`src/rtl/quokka_io_pkg.sv`:
```
// Shared types and constants for the quokka input conditioner:
// startup state encoding, default parameter values and a counter-width helper.
package quokka_io_pkg;

   typedef enum logic [1:0] {
      IDLE     = 2'd0,
      STARTING = 2'd1,
      STARTED  = 2'd2
   } startupState_t;

   localparam int DEFAULT_CHANNELS        = 4;
   localparam int DEFAULT_SYNC_STAGES     = 2;
   localparam int DEFAULT_DEBOUNCE_CYCLES = 16;
   localparam int DEFAULT_STARTUP_CYCLES  = 4;

   // Bits needed to hold every value 0..maxValue, never less than one.
   function automatic int counterWidth(input int maxValue);
      int width;
      width = 1;
      while (width < 31 && (1 << width) <= maxValue) width++;
      return width;
   endfunction

endpackage

```
`src/rtl/quokka_debounce_channel.sv`:
```
// One input channel: synchroniser chain, debounce filter, qualified level and
// raw edge pulses. The startup mask on the pulses is applied by the parent.
module quokka_debounce_channel
   import quokka_io_pkg::*;
#(
   parameter int   SYNC_STAGES     = DEFAULT_SYNC_STAGES,
   parameter int   DEBOUNCE_CYCLES = DEFAULT_DEBOUNCE_CYCLES,
   parameter logic RESET_BIT       = 1'b0
)(
   input  logic Clock,
   input  logic Reset,
   input  logic InternalReset,
   input  logic In,
   output logic Out,
   output logic RisePulse,
   output logic FallPulse
);

   localparam int CNT_W = counterWidth(DEBOUNCE_CYCLES);

   logic [SYNC_STAGES-1:0] syncChain;
   logic [CNT_W-1:0]       count;
   logic [CNT_W-1:0]       nextCount;
   logic                   synced;
   logic                   nextOut;

   assign synced = syncChain[SYNC_STAGES-1];

   // Shift the raw input through the synchroniser flops.
   always_ff @(posedge Clock or negedge Reset) begin
      if (!Reset) begin
         syncChain <= {SYNC_STAGES{RESET_BIT}};
      end else if (InternalReset) begin
         syncChain <= {SYNC_STAGES{RESET_BIT}};
      end else begin
         syncChain <= {syncChain[SYNC_STAGES-2:0], In};
      end
   end

   if (DEBOUNCE_CYCLES == 0) begin : g_bypass
      // No filtering: the synchronised level passes straight through.
      always_comb begin
         nextOut   = synced;
         nextCount = '0;
      end
   end else begin : g_filter
      localparam logic [CNT_W-1:0] COUNT_LAST = CNT_W'(DEBOUNCE_CYCLES - 1);
      // Accept a new level only after it has differed for DEBOUNCE_CYCLES edges.
      always_comb begin
         nextOut   = Out;
         nextCount = count + 1'b1;
         if (synced == Out) begin
            nextCount = '0;
         end else if (count == COUNT_LAST) begin
            nextOut   = synced;
            nextCount = '0;
         end
      end
   end

   // Register the qualified level, filter counter and the edge pulses,
   // so a pulse lines up with the first cycle Out shows the new level.
   always_ff @(posedge Clock or negedge Reset) begin
      if (!Reset) begin
         Out       <= RESET_BIT;
         count     <= '0;
         RisePulse <= 1'b0;
         FallPulse <= 1'b0;
      end else if (InternalReset) begin
         Out       <= RESET_BIT;
         count     <= '0;
         RisePulse <= 1'b0;
         FallPulse <= 1'b0;
      end else begin
         Out       <= nextOut;
         count     <= nextCount;
         RisePulse <= nextOut & ~Out;
         FallPulse <= ~nextOut & Out;
      end
   end

endmodule

```
`src/rtl/quokka_input_conditioner.sv`:
```
// Multi-channel input conditioner: per-channel sync/debounce/edge detect plus
// a timed startup sequencer that gates edge strobes until startup completes.
//
// state    | meaning
// ---------+---------------------------------------------------------
// IDLE     | in reset, nothing running
// STARTING | running, waiting out STARTUP_CYCLES; edge strobes masked
// STARTED  | startup complete, edge strobes enabled (terminal)
module quokka_input_conditioner
   import quokka_io_pkg::*;
#(
   parameter int                  CHANNELS        = DEFAULT_CHANNELS,
   parameter int                  SYNC_STAGES     = DEFAULT_SYNC_STAGES,
   parameter int                  DEBOUNCE_CYCLES = DEFAULT_DEBOUNCE_CYCLES,
   parameter logic [CHANNELS-1:0] RESET_VALUE     = {CHANNELS{1'b0}},
   parameter int                  STARTUP_CYCLES  = DEFAULT_STARTUP_CYCLES
)(
   input  logic                Clock,
   input  logic                Reset,
   input  logic                InternalReset,
   input  logic [CHANNELS-1:0] In,
   output logic [CHANNELS-1:0] Out,
   output logic [CHANNELS-1:0] Rise,
   output logic [CHANNELS-1:0] Fall,
   output logic                Running,
   output logic                Starting,
   output logic                Started
);

   localparam int                 START_W    = counterWidth(STARTUP_CYCLES - 1);
   localparam logic [START_W-1:0] START_LAST = START_W'(STARTUP_CYCLES - 1);

   startupState_t      state;
   startupState_t      nextState;
   logic [START_W-1:0] startCount;
   logic [START_W-1:0] nextCount;
   logic [CHANNELS-1:0] risePulse;
   logic [CHANNELS-1:0] fallPulse;

   for (genvar ch = 0; ch < CHANNELS; ch++) begin : g_channel
      quokka_debounce_channel #(
         .SYNC_STAGES     (SYNC_STAGES),
         .DEBOUNCE_CYCLES (DEBOUNCE_CYCLES),
         .RESET_BIT       (RESET_VALUE[ch])
      ) u_channel (
         .Clock         (Clock),
         .Reset         (Reset),
         .InternalReset (InternalReset),
         .In            (In[ch]),
         .Out           (Out[ch]),
         .RisePulse     (risePulse[ch]),
         .FallPulse     (fallPulse[ch])
      );
   end

   // Startup state and window counter register.
   always_ff @(posedge Clock or negedge Reset) begin
      if (!Reset) begin
         state      <= IDLE;
         startCount <= '0;
      end else if (InternalReset) begin
         state      <= IDLE;
         startCount <= '0;
      end else begin
         state      <= nextState;
         startCount <= nextCount;
      end
   end

   // Next-state logic; unused encodings fall back to IDLE.
   always_comb begin
      nextState = state;
      nextCount = startCount;
      case (state)
         IDLE: begin
            nextState = STARTING;
            nextCount = '0;
         end
         STARTING: begin
            if (startCount == START_LAST) begin
               nextState = STARTED;
               nextCount = '0;
            end else begin
               nextCount = startCount + 1'b1;
            end
         end
         STARTED: begin
            nextCount = '0;
         end
         default: begin
            nextState = IDLE;
            nextCount = '0;
         end
      endcase
   end

   assign Running  = (state != IDLE);
   assign Started  = (state == STARTED);
   assign Starting = Running & ~Started;

   // Edge strobes are held off until startup has finished.
   assign Rise = risePulse & {CHANNELS{Started}};
   assign Fall = fallPulse & {CHANNELS{Started}};

endmodule

```
`config.mk`:
```
export PLATFORM = ihp-sg13g2
export DESIGN_NAME = quokka_input_conditioner
export DESIGN_NICKNAME = d
export VERILOG_FILES = /design/src/rtl/quokka_io_pkg.sv /design/src/rtl/quokka_debounce_channel.sv /design/src/rtl/quokka_input_conditioner.sv
export SDC_FILE = /design/constraint.sdc
export NUM_CORES = 1
export LEC_CHECK = 0
export BUFFER_PORTS_ARGS = -buffer_cell sg13g2_buf_2
export CORE_MARGIN = 20
export CORE_UTILIZATION = 45
export CTS_CLUSTER_DIAMETER = 100
export DETAILED_ROUTE_END_ITERATION = 16
export GPL_TIMING_DRIVEN = 0
export PLACE_DENSITY = 0.67
export SLEW_MARGIN = 20
export SYNTH_ARGS = -nofsm -noshare
export SYNTH_HDL_FRONTEND = slang
export SYNTH_HIERARCHICAL = 1
export SYNTH_SLANG_ARGS = --single-unit
```
`constraint.sdc`:
```
create_clock -name Clock -period 0.8 [get_ports Clock]
set_clock_uncertainty 0.1 [all_clocks]
set_input_delay 0.16 -clock Clock [delete_from_list [all_inputs] [get_ports Clock]]
set_output_delay 0.16 -clock Clock [all_outputs]
set_load 0.02 [all_outputs]
```
# Word-level counts from Yosys, hierarchy flattened
# Index checks and enable logic that the tools add are counted.
[op_classes] addsub=5 n_eq_ne=13 n_mux=42 n_bitwise=20 n_reduce_logical=3
[op_table] cell="5-bit two-way mux" count=12
[op_table] cell="5-bit by 1-bit adder with 5-bit output (second input constant)" count=4
[op_table] cell="5-bit by 4-bit == test with 1-bit output (second input constant)" count=4
[op_table] cell="1-bit two-way mux" count=20
[op_table] cell="2-bit two-way mux" count=9
[op_table] cell="1-bit AND" count=9
[op_table] cell="1-bit NOT" count=9
[op_table] cell="4-bit AND" count=2
[op_table] cell="2-bit case mux with 3 select lines" count=1
[op_table] cell="1-bit == test" count=4
[op_table] cell="2-bit == test (second input constant)" count=2
[op_table] cell="3-bit != test (second input constant)" count=1
[op_table] cell="2-bit by 1-bit adder with 2-bit output (second input constant)" count=1
[op_table] cell="2-bit by 1-bit == test with 1-bit output (second input constant)" count=1
[op_table] cell="2-bit zero test" count=1
[op_table] cell="2-bit != test (second input constant)" count=1
[op_table] cell="2-bit AND reduction" count=1
[op_table] cell="2-bit nonzero test" count=1
[totals] register_bits=44

# Logic depth before layout (Yosys ltp)
# Gate-level depths: netlist (run 1).
[depth] depth_word=6 mapped_depth=3 ltp_nobuf=3

# By module
# Netlist (run 1), hierarchy kept.
[by_module_without_submodules] module="quokka_debounce_channel" n_inst=4 cells_each=33 area_each_um2=722.1 seq_area_each_um2=489.9
[by_module_without_submodules] module="quokka_input_conditioner" n_inst=1 cells_each=24 area_each_um2=381.0 seq_area_each_um2=196.0

# Worst setup path before layout (run 1)
# No wires, ideal clock.
[synth_path] kind="reg2out" startpoint="register state[0]" endpoint="output Fall[0]" arrival_ns=0.618 slack_ns=-0.078 stages_incl_launch_ff=3 path_cell_list="dfrbpq_1 nor2b_2 and2_1"
[synth_via] elab_chain_cells=2
[synth_lines] item="from (decl)" line="quokka_input_conditioner.sv:33" source="startupState_t state;"
[synth_lines] item="from (signal assigned)" line="quokka_input_conditioner.sv:65" source="state <= nextState;"
[synth_lines] item="2-bit == test" line="quokka_input_conditioner.sv:98" source="assign Started = (state == STARTED);"
[synth_lines] item="named net Started" line="quokka_input_conditioner.sv:27" source="output logic Started"
[synth_lines] item="4-bit AND" line="quokka_input_conditioner.sv:103" source="assign Fall = fallPulse & {CHANNELS{Started}};"
[synth_lines] item="to (decl)" line="quokka_input_conditioner.sv:24" source="output logic [CHANNELS-1:0] Fall,"
# The timed path passes the listed nets, and every way through them passes these cells.

# Worst setup path in the final report (run 1)
[layout_path] startpoint="register state[1]" endpoint="output Rise[2]"
[layout_via] elab_chain_cells=2
[layout_lines] item="2-bit == test" line="quokka_input_conditioner.sv:98"
[layout_lines] item="4-bit AND" line="quokka_input_conditioner.sv:102" source="assign Rise = risePulse & {CHANNELS{Started}};"
[layout_lines] item="to (decl)" line="quokka_input_conditioner.sv:23" source="output logic [CHANNELS-1:0] Rise,"
# No other way between the ends.

==> summary by stage, run 1 <==
Logic synthesis
Synthesis inferred 44 register bits. For this run, the leading register cell type out of synthesis is sg13g2_dfrbpq_1. The number of library cell types mapped by synthesis is 19. The register area share after synthesis is 65.9%. The net count of the mapped netlist is between 150 and 200. The gate count after technology mapping is 156. In this run the cell area of the synthesized design comes to 3270 um2. The count of yosys warnings during synthesis is 7. The average cell area after synthesis is ~21 um2.

Setup path
The maximum fanout along the worst path is 8. Measured in cells, the most critical reg-to-reg path has a length of 6. The critical path class is reg -> out. The startpoint of the most critical setup path is state[1]. The element type at the critical path start is a register. Data on the critical path arrives at its endpoint at 830 ps. The setup check on the worst reg-to-reg path leaves a slack of -110 ps.

The startpoint of the most critical register-to-register path is state[1]. The worst path required time is 540 ps. The worst flop-to-flop path endpoint is state[1]. The kind of end point of the critical path is a primary output.

GRT
The number of antenna violations at the first check in global routing was 0. The global-route usage over all layers is between 4 and 5%. The via count of the first global-routing pass was 1353. The total congestion overflow is 0. The wire length of the first global-routing pass is 8390 um. The maximum number of pins on one net before global-route repair is 9.

Min path
The worst hold path was traced through 3 stages. The path class of the tightest hold or removal check is in -> reg. The capture endpoint of the worst hold path is g_channel[1].u_channel/syncChain[1]. The start point of the worst min-delay path is InternalReset.

CTS
The longest clock path from root to sink contains 2 buffers. The later pin in the worst-skew pair is clocked with a latency of approximately 220 ps. In this run, CTS created clock tree buffers numbering 9. The clock-pin slew on the worst setup and hold paths is around 50 ps. The CTS sink count is 44. TritonCTS built the clock tree. The cell sitting at the root of the clock tree is a sg13g2_buf_4. The maximum level of the CTS H-tree is 3.

Floorplanning
The die is 125 um tall. The floorplan has 21 rows. From left edge to right edge, the die measures roughly 130 um.

The flow inserted 0 tap cells. After floorplanning, the core was sized to cover 6740 um2. The effective utilization at floorplan is between 40% and 50%. The die covers 15700 um2. 22 I/O pins were placed.

STA
The setup TNS is -3400 ps. The smallest setup slack after layout is -289 ps. The number of max-fanout violations in the final report is 0.

Setup repair after global routing could not meet its margin everywhere. The hold violation total from the final report is 0. The maximum clock rate is 918 MHz. The total count of max-transition violations in the final report is 0. The share of the clock period used by the worst path is 136%. The post-route worst hold slack is 89.2 ps.

The relative max-transition margin is between 90% and 100%. The clock period minus worst slack is 1090 ps. At the pin with the least slew margin, the transition time is 232 ps. Setup violations remaining at the end of the flow were counted as 28.

Drt
The routed wire length is 5800 um. The routed layout has 1385 vias. The number of design-rule violations left by the first detailed-router iteration is 25. The average via count per standard cell is 5.63.

After detailed routing, the average wire length per cell comes to 23.6 um. The number of DRC violations after detailed routing is 0. The detailed-router iteration count before antenna repair is 4.

The antenna violation net count after detailed routing is 0.

Power
The combinational cell fraction of total power is slightly below 4%. Net switching is 14.2% of the power. The analysis attributes to net switching a power of slightly below 0.6 mW.

The register share of total power is roughly 73%. The cell-internal power is 3.54 mW. Per report_power, the clock group accounts for a little under a quarter of the total. For this design the ratio of total power to cell area is about 870 nW/um2. The leakage power total is 172 nW.

The worst-case IR drop observed on VDD is 9.99 mV.

Final layout
For this run, the share of the core covered by cells in the final layout is between 70% and 80%. 0 antenna diodes ended up in the layout. The final net count is 249.

The library cells used most frequently in the layout, excluding fill and tap cells, are 27 x sg13g2_buf_1, 27 x sg13g2_buf_8, 23 x sg13g2_dfrbpq_1. Relative to the synthesized area, the layout overhead comes to 44.8%. The share of layout cells above drive strength 1 is 49.2%. Excluding fillers, the count of instances in the completed layout stands at 246.

Placement
The congestion estimate from routability-driven global placement came to 0.491. Once detailed placement completed, the half-perimeter wirelength came to between 3000 and 4000 um. The count of buffers added on input and output ports is 21. The cell total after placement is 190.

The post-placement worst setup slack is -319 ps.

Run status
The flow ran to the end, but the final reports show violations. The checks that failed: setup timing.

Flow run
The max-cap check violation count is 0.
-- how the worst max path moves through the flow --
stage / slack (ps) / end / depth (start not counted)
floorplan: -40 / g_channel[0].u_channel/Out / 3
global placement: -210 / g_channel[0].u_channel/count[1] / 1
detailed placement: -320 / g_channel[2].u_channel/count[2] / 6
CTS: -310 / Fall[3] / 4
global route: -360 / Rise[1] / 4
finish: -290 / Rise[2] / 4
-- per-layer routing --
layer	part of all wire, %	wire [um]	global-route usage (%)
Metal5	0	0	0
Metal4	2.4	141	0
Metal3	39	2280	7.01
Metal2	58	3380	13.5
-- cells in the mapped netlist (5+ instances only) --
library cell / n / area share (%)
sg13g2_dfrbpq_1: 44 / 66
sg13g2_and2_1: 8 / 2.2
sg13g2_xor2_1: 8 / 3.6
sg13g2_nand2_1: 10 / 2.2
sg13g2_nor4_1: 8 / 2.7
sg13g2_nor2b_1: 17 / 4.7
sg13g2_nor2_1: 23 / 5.1
sg13g2_nand2b_1: 8 / 2.2
sg13g2_xnor2_1: 5 / 2.2
-- power by group through the flow --
| stage | combinational (mW) | sequential, mW | clock [mW] |
|---|---|---|---|
| after floorplan | 0.0356 | 3.05 | 0 |
| after global placement | 0.0894 | 3.05 | 0 |
| after detailed placement | 0.107 | 3.05 | 0 |
| after CTS | 0.141 | 3.01 | 0.968 |
| after global routing | 0.174 | 3.01 | 1.06 |
| final | 0.161 | 3.01 | 0.951 |
-- flip-flops by register name (all words and copies together) (netlist names) --
signal,cells
g_channel.u_channel/count,20
g_channel.u_channel/Out,4
state,2
startCount,2
g_channel.u_channel/RisePulse,4
g_channel.u_channel/FallPulse,4
g_channel.u_channel/syncChain,8
-- worst max-delay path, stage by stage, from the launching register on --
cell,delay [ps]
sg13g2_dfrbpq_1,190
sg13g2_nor2b_2,130
sg13g2_buf_8,100
sg13g2_and2_2,110
sg13g2_buf_8,70
-- through the flow --
| stage | area (um2) | total power [mW] |
|---|---|---|
| global route | 4730 | 4.24 |
| CTS | 4330 | 4.12 |
| finish | 4730 | 4.13 |
| detailed placement | 3590 | 3.16 |
| floorplan | 3310 | 3.09 |
| global placement | 3500 | 3.14 |
-- cells by family after synthesis --
group	count (synthesis)	synth area share, %
simple gates	89	24.0
flops	44	65.9
xor+xnor	13	5.77
compound gates	5	1.83
mux	4	2.22
buf+inv	1	0.222
-- area by class of cell --
class                      count  area (um2)
inverter                       1        7.26
multi-input combinational    111        1290
clock inverter                 4        21.8
sequential                    44        2190
timing repair buffer          75        1080
fill                         278        2010
clock buffer                  11         145
-- timing repair --
action | in CTS | in global routing
setup buffers | 26 | 12
hold buffers | 4 | 0
resized for setup | 33 | 57
endpoints found under the setup margin | 36 | 50
pin swaps | 13 | 22
hold endpoints to repair | 4 | 0
Power figures use the tool's default switching activity.
==> run 2: changes to the inputs <==
==> constraint.sdc (replaced) <==
create_clock -name Clock -period 0.8 [get_ports Clock]
set_clock_uncertainty 0.1 [all_clocks]
set_input_delay 0.16 -clock Clock [delete_from_list [all_inputs] [get_ports Clock]]
set_output_delay 0.16 -clock Clock [all_outputs]
set_load 0.005 [all_outputs]
==> summary by stage, run 2 (synthesis gave the netlist of run 1 again) <==
Drt
The average via count per standard cell is 5.64. The antenna violation net count after detailed routing is 0. Summing over every cut layer, the via total after detailed routing is 1393. The detailed-router iteration count before antenna repair is 4.

The wire length on Metal2 is approximately 3400 um. After detailed routing, the average wire length per cell comes to 23.2 um. After detailed routing, the total wire length is approximately 5700 um. Detailed routing placed a total of 87 um of wire on Metal4. In the detailed route, the total length drawn on Metal3 is 2270 um. The first routing iteration left 76 violations. The number of DRC violations after detailed routing is 0.

Placement
Detailed placement ended at an HPWL of around 3600 um. The number of buffers added on ports is 21. The final weighted congestion of routability-driven global placement is 0.480.

Power
For this design the static power due to leakage is 179 nW. The internal portion of the total power is about 3.5 mW. Of the total power, the clock network draws 23.0%.

The register share of total power is between 70% and 80%. The share of total power dissipated in combinational logic is 3.4%. Dividing total power by cell area gives a power density of 921 nW/um2.

Summed over all nets, the switching power comes to 0.571 mW. Of the total power, the share spent switching nets is 13.9%. The largest vdd supply drop is 11.6 mV.

Setup path
The buffering stage count on the worst path with inverters included is 2. The critical path class is reg -> out. The cell family with the largest share of critical-path delay is simple AND/OR/NAND/NOR gates. The startpoint of the most critical register-to-register path is g_channel[0].u_channel/count[1]. The worst register-to-register path ends at g_channel[0].u_channel/count[4]. For this run, the slowest stage of the critical path takes 190 ps. The worst register-to-register path has a depth of 5. The library cell contributing the largest single delay on the critical path is sg13g2_dfrbpq_2. The element type at the critical path start is a register.

Setup slack on the worst reg-to-reg path comes out at -80 ps. In this run the worst path has a maximum fanout of 8. The worst path required time is 540 ps.

Data arrives at the worst endpoint at 800 ps. The kind of end point of the critical path is a primary output. The signal on the critical path passes through nor2b_2 -> buf_8 -> and2_1 -> buf_2.

Floorplanning
The die covers 15700 um2. For this configuration, the core starts out at a cell density of around 48%. The row count is 21. The area of the core is about 6700 um2. The vertical die dimension is 125 um. The overall die width is 125 um. The flow inserted 0 tap cells. For this design the top-level I/O count stands at 22.

Min path
The capture endpoint of the worst hold path is g_channel[3].u_channel/FallPulse. The start point of the worst min-delay path is InternalReset. The instance count along the most critical hold path is 2. In this run the worst hold path is classified as in -> reg.

CTS
Counting the buffers created by CTS gives 9. TritonCTS built the clock tree. The maximum level of the CTS H-tree is 3. For this design, the sink count on the clock tree is 44. The clock passes through at most 2 buffers.

After clock tree synthesis, the clock-pin slew on the worst setup and hold paths is 50 ps. The cell sitting at the root of the clock tree is a sg13g2_buf_4. The later pin in the worst-skew pair is clocked with a latency of roughly 230 ps.

STA
The smallest setup slack after layout is -259 ps. Measured against its own limit, the worst slew margin works out to 90.6%. Timing would allow up to 944 MHz.

The clock period minus worst slack is 1060 ps. The number of max-fanout violations in the final report is 0. The measured slew at the worst slew-check pin is about 240 ps. The hold violation total from the final report is 0.

Adding up every negative setup slack in the final design gives -3030 ps. Setup repair after global routing could not meet its margin everywhere. The share of the clock period used by the worst path is 132%. Setup violations remaining at the end of the flow were counted as 26.

The total count of max-transition violations in the final report came to 0.

GRT
Global routing consumed, over all layers together, 4.94% of the routing resources. The maximum number of pins on one net before global-route repair is 9. The wire length of the first global-routing pass is 8520 um. The number of antenna violations at the first check in global routing came to 0. The total overflow left after global routing is 0.

The via count of the first global-routing pass is between 1000 and 1500.

Final layout
The final net count is 250. The post-route netlist has 41.7% of its cells at a drive strength greater than 1. In the final layout, the registers with the most flip-flops are g_channel.u_channel/count (20), g_channel.u_channel/syncChain (8).

For this run, the share of the core covered by cells in the final layout is 66.0%. The most common library cell in the layout ignoring fill and taps is sg13g2_buf_1. Leaving out fill and tap cells, the most frequent cells in the layout are 31 x sg13g2_buf_1, 30 x sg13g2_buf_2, 24 x sg13g2_dfrbpq_1. The register with the most flip-flops in the layout has 20 of them.

More flip-flops sit in one register than any other, and that register is g_channel.u_channel/count. The repair_antennas step left the layout with diodes totalling 0. The synthesis-to-finish area growth is 36.1%. The number of filler instances in the final layout is 302.

Run status
The run finished, with violations left. The checks that failed: setup timing.

Flow run
Max-cap violations in this run came to 0.
[run 2: changes by cell type in the layout (fill, tap and decap cells not counted), moves of 3 or more]
cell             change
sg13g2_buf_2        +15
sg13g2_buf_8        -15
sg13g2_and2_1        +8
sg13g2_and2_2        -8
sg13g2_buf_1         +4
sg13g2_nand2b_1      +4
sg13g2_nand2b_2      -4
sg13g2_buf_4         -3
[run 2: worst max-delay path by stage]
stage / start / endpoint / slack (ps) / cells past startpoint
detailed placement: InternalReset / g_channel[2].u_channel/count[3] / -380 / 6
global route: state[1] / Rise[1] / -320 / 4
floorplan: g_channel[0].u_channel/count[3] / g_channel[0].u_channel/Out / -40 / 3
global placement: Reset / g_channel[1].u_channel/count[1] / -210 / 1
CTS: state[1] / Rise[1] / -270 / 4
finish: state[1] / Rise[2] / -260 / 4
[run 2: per-layer routing]
layer,up-vias,global-route usage [%],share of wire (%)
Metal5,-,0,0
Metal4,0,0,1.5
Metal3,20,7.17,40
Metal2,640,13.4,59
Metal1,733,-,-
[run 2: layout make-up]
cell class / instances / area [um2] / share of cell area (%)
Clock buffer: 11 / 145 / 3.26
Clock inverter: 4 / 21.8 / 0.489
Inverter: 1 / 7.26 / 0.163
Multi-Input combinational cell: 111 / 1240 / 27.8
Sequential cell: 44 / 2190 / 49.3
Timing Repair Buffer: 76 / 846 / 19.0
[run 2: power groups by stage]
| stage | registers, mW | clock network, mW | logic, mW |
|---|---|---|---|
| 6_report | 3.01 | 0.943 | 0.140 |
| 3_5_place_dp | 3.05 | 0 | 0.104 |
| 3_3_place_gp | 3.05 | 0 | 0.0858 |
| 2_1_floorplan | 3.05 | 0 | 0.0340 |
| 4_1_cts | 3.01 | 0.958 | 0.127 |
| 5_1_grt | 3.01 | 1.06 | 0.153 |
[run 2: repair_timing]
item | CTS | global route
endpoints found under the setup margin | 34 | 46
hold endpoints to repair | 4 | 0
gates resized for setup | 23 | 41
setup buffers | 26 | 15
pin swaps | 14 | 23
hold buffers | 4 | 0
[run 2: metrics by stage]
step | total power [mW] | worst slack (ps) | cells | hold slack, ps | instance area, um2
3_3_place_gp | 3.14 | -207 | 177 | 149 | 3480
6_report | 4.10 | -259 | 247 | 7.65 | 4450
4_1_cts | 4.10 | -268 | 232 | 4.66 | 4100
3_5_place_dp | 3.16 | -377 | 189 | 149 | 3570
5_1_grt | 4.22 | -318 | 247 | 9.27 | 4450
2_1_floorplan | 3.08 | -39.2 | 156 | 113 | 3290
==> run 3: changes to the inputs <==
--- a/config.mk
+++ b/config.mk
@@ -7,11 +7,11 @@
 export LEC_CHECK = 0
 export BUFFER_PORTS_ARGS = -buffer_cell sg13g2_buf_2
 export CORE_MARGIN = 20
-export CORE_UTILIZATION = 45
+export CORE_UTILIZATION = 51
 export CTS_CLUSTER_DIAMETER = 100
 export DETAILED_ROUTE_END_ITERATION = 16
 export GPL_TIMING_DRIVEN = 0
-export PLACE_DENSITY = 0.67
+export PLACE_DENSITY = 0.75
 export SLEW_MARGIN = 20
 export SYNTH_ARGS = -nofsm -noshare
 export SYNTH_HDL_FRONTEND = slang
==> summary by stage, run 3 (synthesis gave the netlist of run 1 again) <==
GRT
The number of antenna violations at the first check in global routing is 0. Global routing used 0% of the available Metal4 tracks. The layer with the highest usage after global routing is Metal2. The global routing Metal2 resource utilization is 15.0%.

Entering global routing, the biggest net connects 9 pins. The via count of the first global-routing pass is 1382. For this run, global-route usage on Metal3 was measured as roughly 7.7%.

The total congestion overflow is 0. The wire length of the first global-routing pass is between 8000 and 9000 um. The global-route usage over all layers is 5.42%.

STA
The number of max-fanout violations in the final report is 0. The setup violation total in the final timing report is 30. The hold violation total from the final report is 0. The relative max-transition margin is 90.6%.

The measured slew at the worst slew-check pin is 235 ps. The total count of max-transition violations in the final report is 0. Static timing analysis puts the maximum clock frequency at a little over 900 MHz. The setup TNS is -3400 ps. Setup repair after global routing could not meet its margin everywhere. The smallest setup slack after layout is -272 ps. Counting I/O delays and the setup requirement, the final critical path takes between 1000 and 1500 ps. The share of the clock period used by the worst path is 134%.

CTS
The clock network latency to the later pin of the worst-skew pair is 230 ps. Counting the buffers created by CTS gives 9. The H-tree was split into 3 levels. TritonCTS built the clock tree. The CTS sink count is 44. After clock tree synthesis, the clock-pin slew on the worst setup and hold paths is 50 ps.

The longest clock path from root to sink contains 2 buffers. The root cell of the clock tree is sg13g2_buf_4.

Final layout
The net count of the finished layout is around 250. In the final layout, flip-flops and latches occupy about 2200 um2. The multi-input combinational cells in the finished layout cover a total of around 1300 um2. The number of antenna diodes in the final layout is 0. The flip-flop count of the largest register, all copies and words added is 20. The number of filler instances in the final layout is roughly 220.

The synthesis-to-finish area growth is 39.1%. The share of layout cells above drive strength 1 is 47.0%. The core utilization of the finished layout is about three quarters. The library cell used most frequently in the layout, excluding fill and tap cells, is sg13g2_buf_2. The largest registers in the layout are g_channel.u_channel/count (20), g_channel.u_channel/syncChain (8).

The library cells used most frequently in the layout, excluding fill and tap cells, are 33 x sg13g2_buf_2, 29 x sg13g2_buf_1, 23 x sg13g2_dfrbpq_2. The register name with the most flops is g_channel.u_channel/count.

Setup path
Data on the critical path is required at its endpoint by about 540 ps. STA classifies the critical path startpoint as a register. The kind of end point of the critical path is a primary output. The most critical setup path has its startpoint at state[1]. The startpoint identified for the worst register-to-register timing path is g_channel[0].u_channel/count[1]. At the worst endpoint, the arrival time is 810 ps. In this run the worst setup path terminates at Fall[2].

The critical path in this run is classified as reg -> out. In this run the worst path has a maximum fanout of 8. Across all register-to-register paths, the minimum setup slack is -110 ps. The cell count of the worst reg-to-reg path is 4. In this run the critical register-to-register path is captured at g_channel[0].u_channel/Out.

Placement
Detailed placement ended at an HPWL of 3580 um. The number of buffers added on ports is 21. At the placement stage, the worst setup path has a slack of -365 ps.

At the end of routability-driven placement, the weighted congestion stood at 0.480.

Run status
The run finished, with violations left. The final reports fail on setup timing.

Drt
The average via count per standard cell is 5.76. The number of design-rule violations left by the first detailed-router iteration is 75. The detailed-router iteration count before antenna repair is 4. For this run, design rule violations remaining after detail routing come to 0. Summing over every cut layer, the via total after detailed routing is 1446. Dividing the detail-routed wire length by the instance count gives 25.2 um.

In this run the remaining antenna-violating nets after routing total 0. The routed wire length is around 6300 um.

Floorplanning
The overall die width is 120 um. The boundary pin count is 22. The die area is around 14000 um2. In this run the vertical extent of the chip is 120 um. The total area inside the core boundary comes to approximately 6000 um2. The flow inserted 0 tap cells.

The effective utilization at floorplan is 54.3%. The floorplan has 20 rows.

Power
Summed over all cells, the static leakage comes to 133 nW. The power density over the cells is 906 nW/um2. The design draws 4.12 mW. VDD sags by at most 11.2 mV.

Min path
Along the worst hold path, the cell count comes to 3. The tightest min-delay check is of the in -> reg type.

Flow run
The max-cap check violation count is 0.
-- run 3: changes by cell type in the layout (fill, tap and decap cells not counted), sizes merged --
cell and delta:
dlygate4sd3 +2, buf +2
-- run 3: worst max-delay path, stage by stage, from the launching register on --
cell	delay, ps
sg13g2_dfrbpq_2	200
sg13g2_nor2b_2	130
sg13g2_buf_8	100
sg13g2_and2_1	80
sg13g2_buf_2	80
-- run 3: area by class of cell --
cell class | count | area share, %
clock buffer | 11 | 3.19
sequential | 44 | 48.3
clock inverter | 4 | 0.479
multi-input combinational | 111 | 28.1
inverter | 1 | 0.160
timing repair buffer | 80 | 19.7
-- run 3: metrics by stage --
step	hold slack, ps	std cells	area, um2
2_1_floorplan	113	156	3290
3_3_place_gp	149	177	3480
3_5_place_dp	149	191	3580
4_1_cts	78.7	234	4080
5_1_grt	115	251	4550
6_report	113	251	4550
-- run 3: how the worst min path moves through the flow --
stage / startpoint / to
global placement: g_channel[3].u_channel/syncChain[0] / g_channel[3].u_channel/syncChain[1]
detailed placement: g_channel[2].u_channel/syncChain[0] / g_channel[2].u_channel/syncChain[1]
global route: InternalReset / g_channel[1].u_channel/syncChain[0]
finish: InternalReset / g_channel[1].u_channel/syncChain[0]
CTS: InternalReset / g_channel[1].u_channel/syncChain[1]
floorplan: InternalReset / g_channel[0].u_channel/syncChain[0]
-- run 3: routing by layer --
layer	vias to the layer above	routed length, um
Metal5	-	0
Metal3	33	2360
Metal4	0	188
Metal2	669	3770
Metal1	744	-
-- run 3: what timing repair did --
item                                    CTS  global route
setup buffers                            24            17
hold buffers                              4             2
pin swaps                                17            21
hold endpoints to repair                  4             1
endpoints found under the setup margin   37            47
resized for setup                        16            61
-- run 3: power breakdown --
| part | switching (mW) | internal (mW) | total [mW] |
|---|---|---|---|
| registers | 0.0129 | 3.00 | 3.02 |
| clock network | 0.489 | 0.456 | 0.946 |
| logic | 0.0808 | 0.0765 | 0.157 |
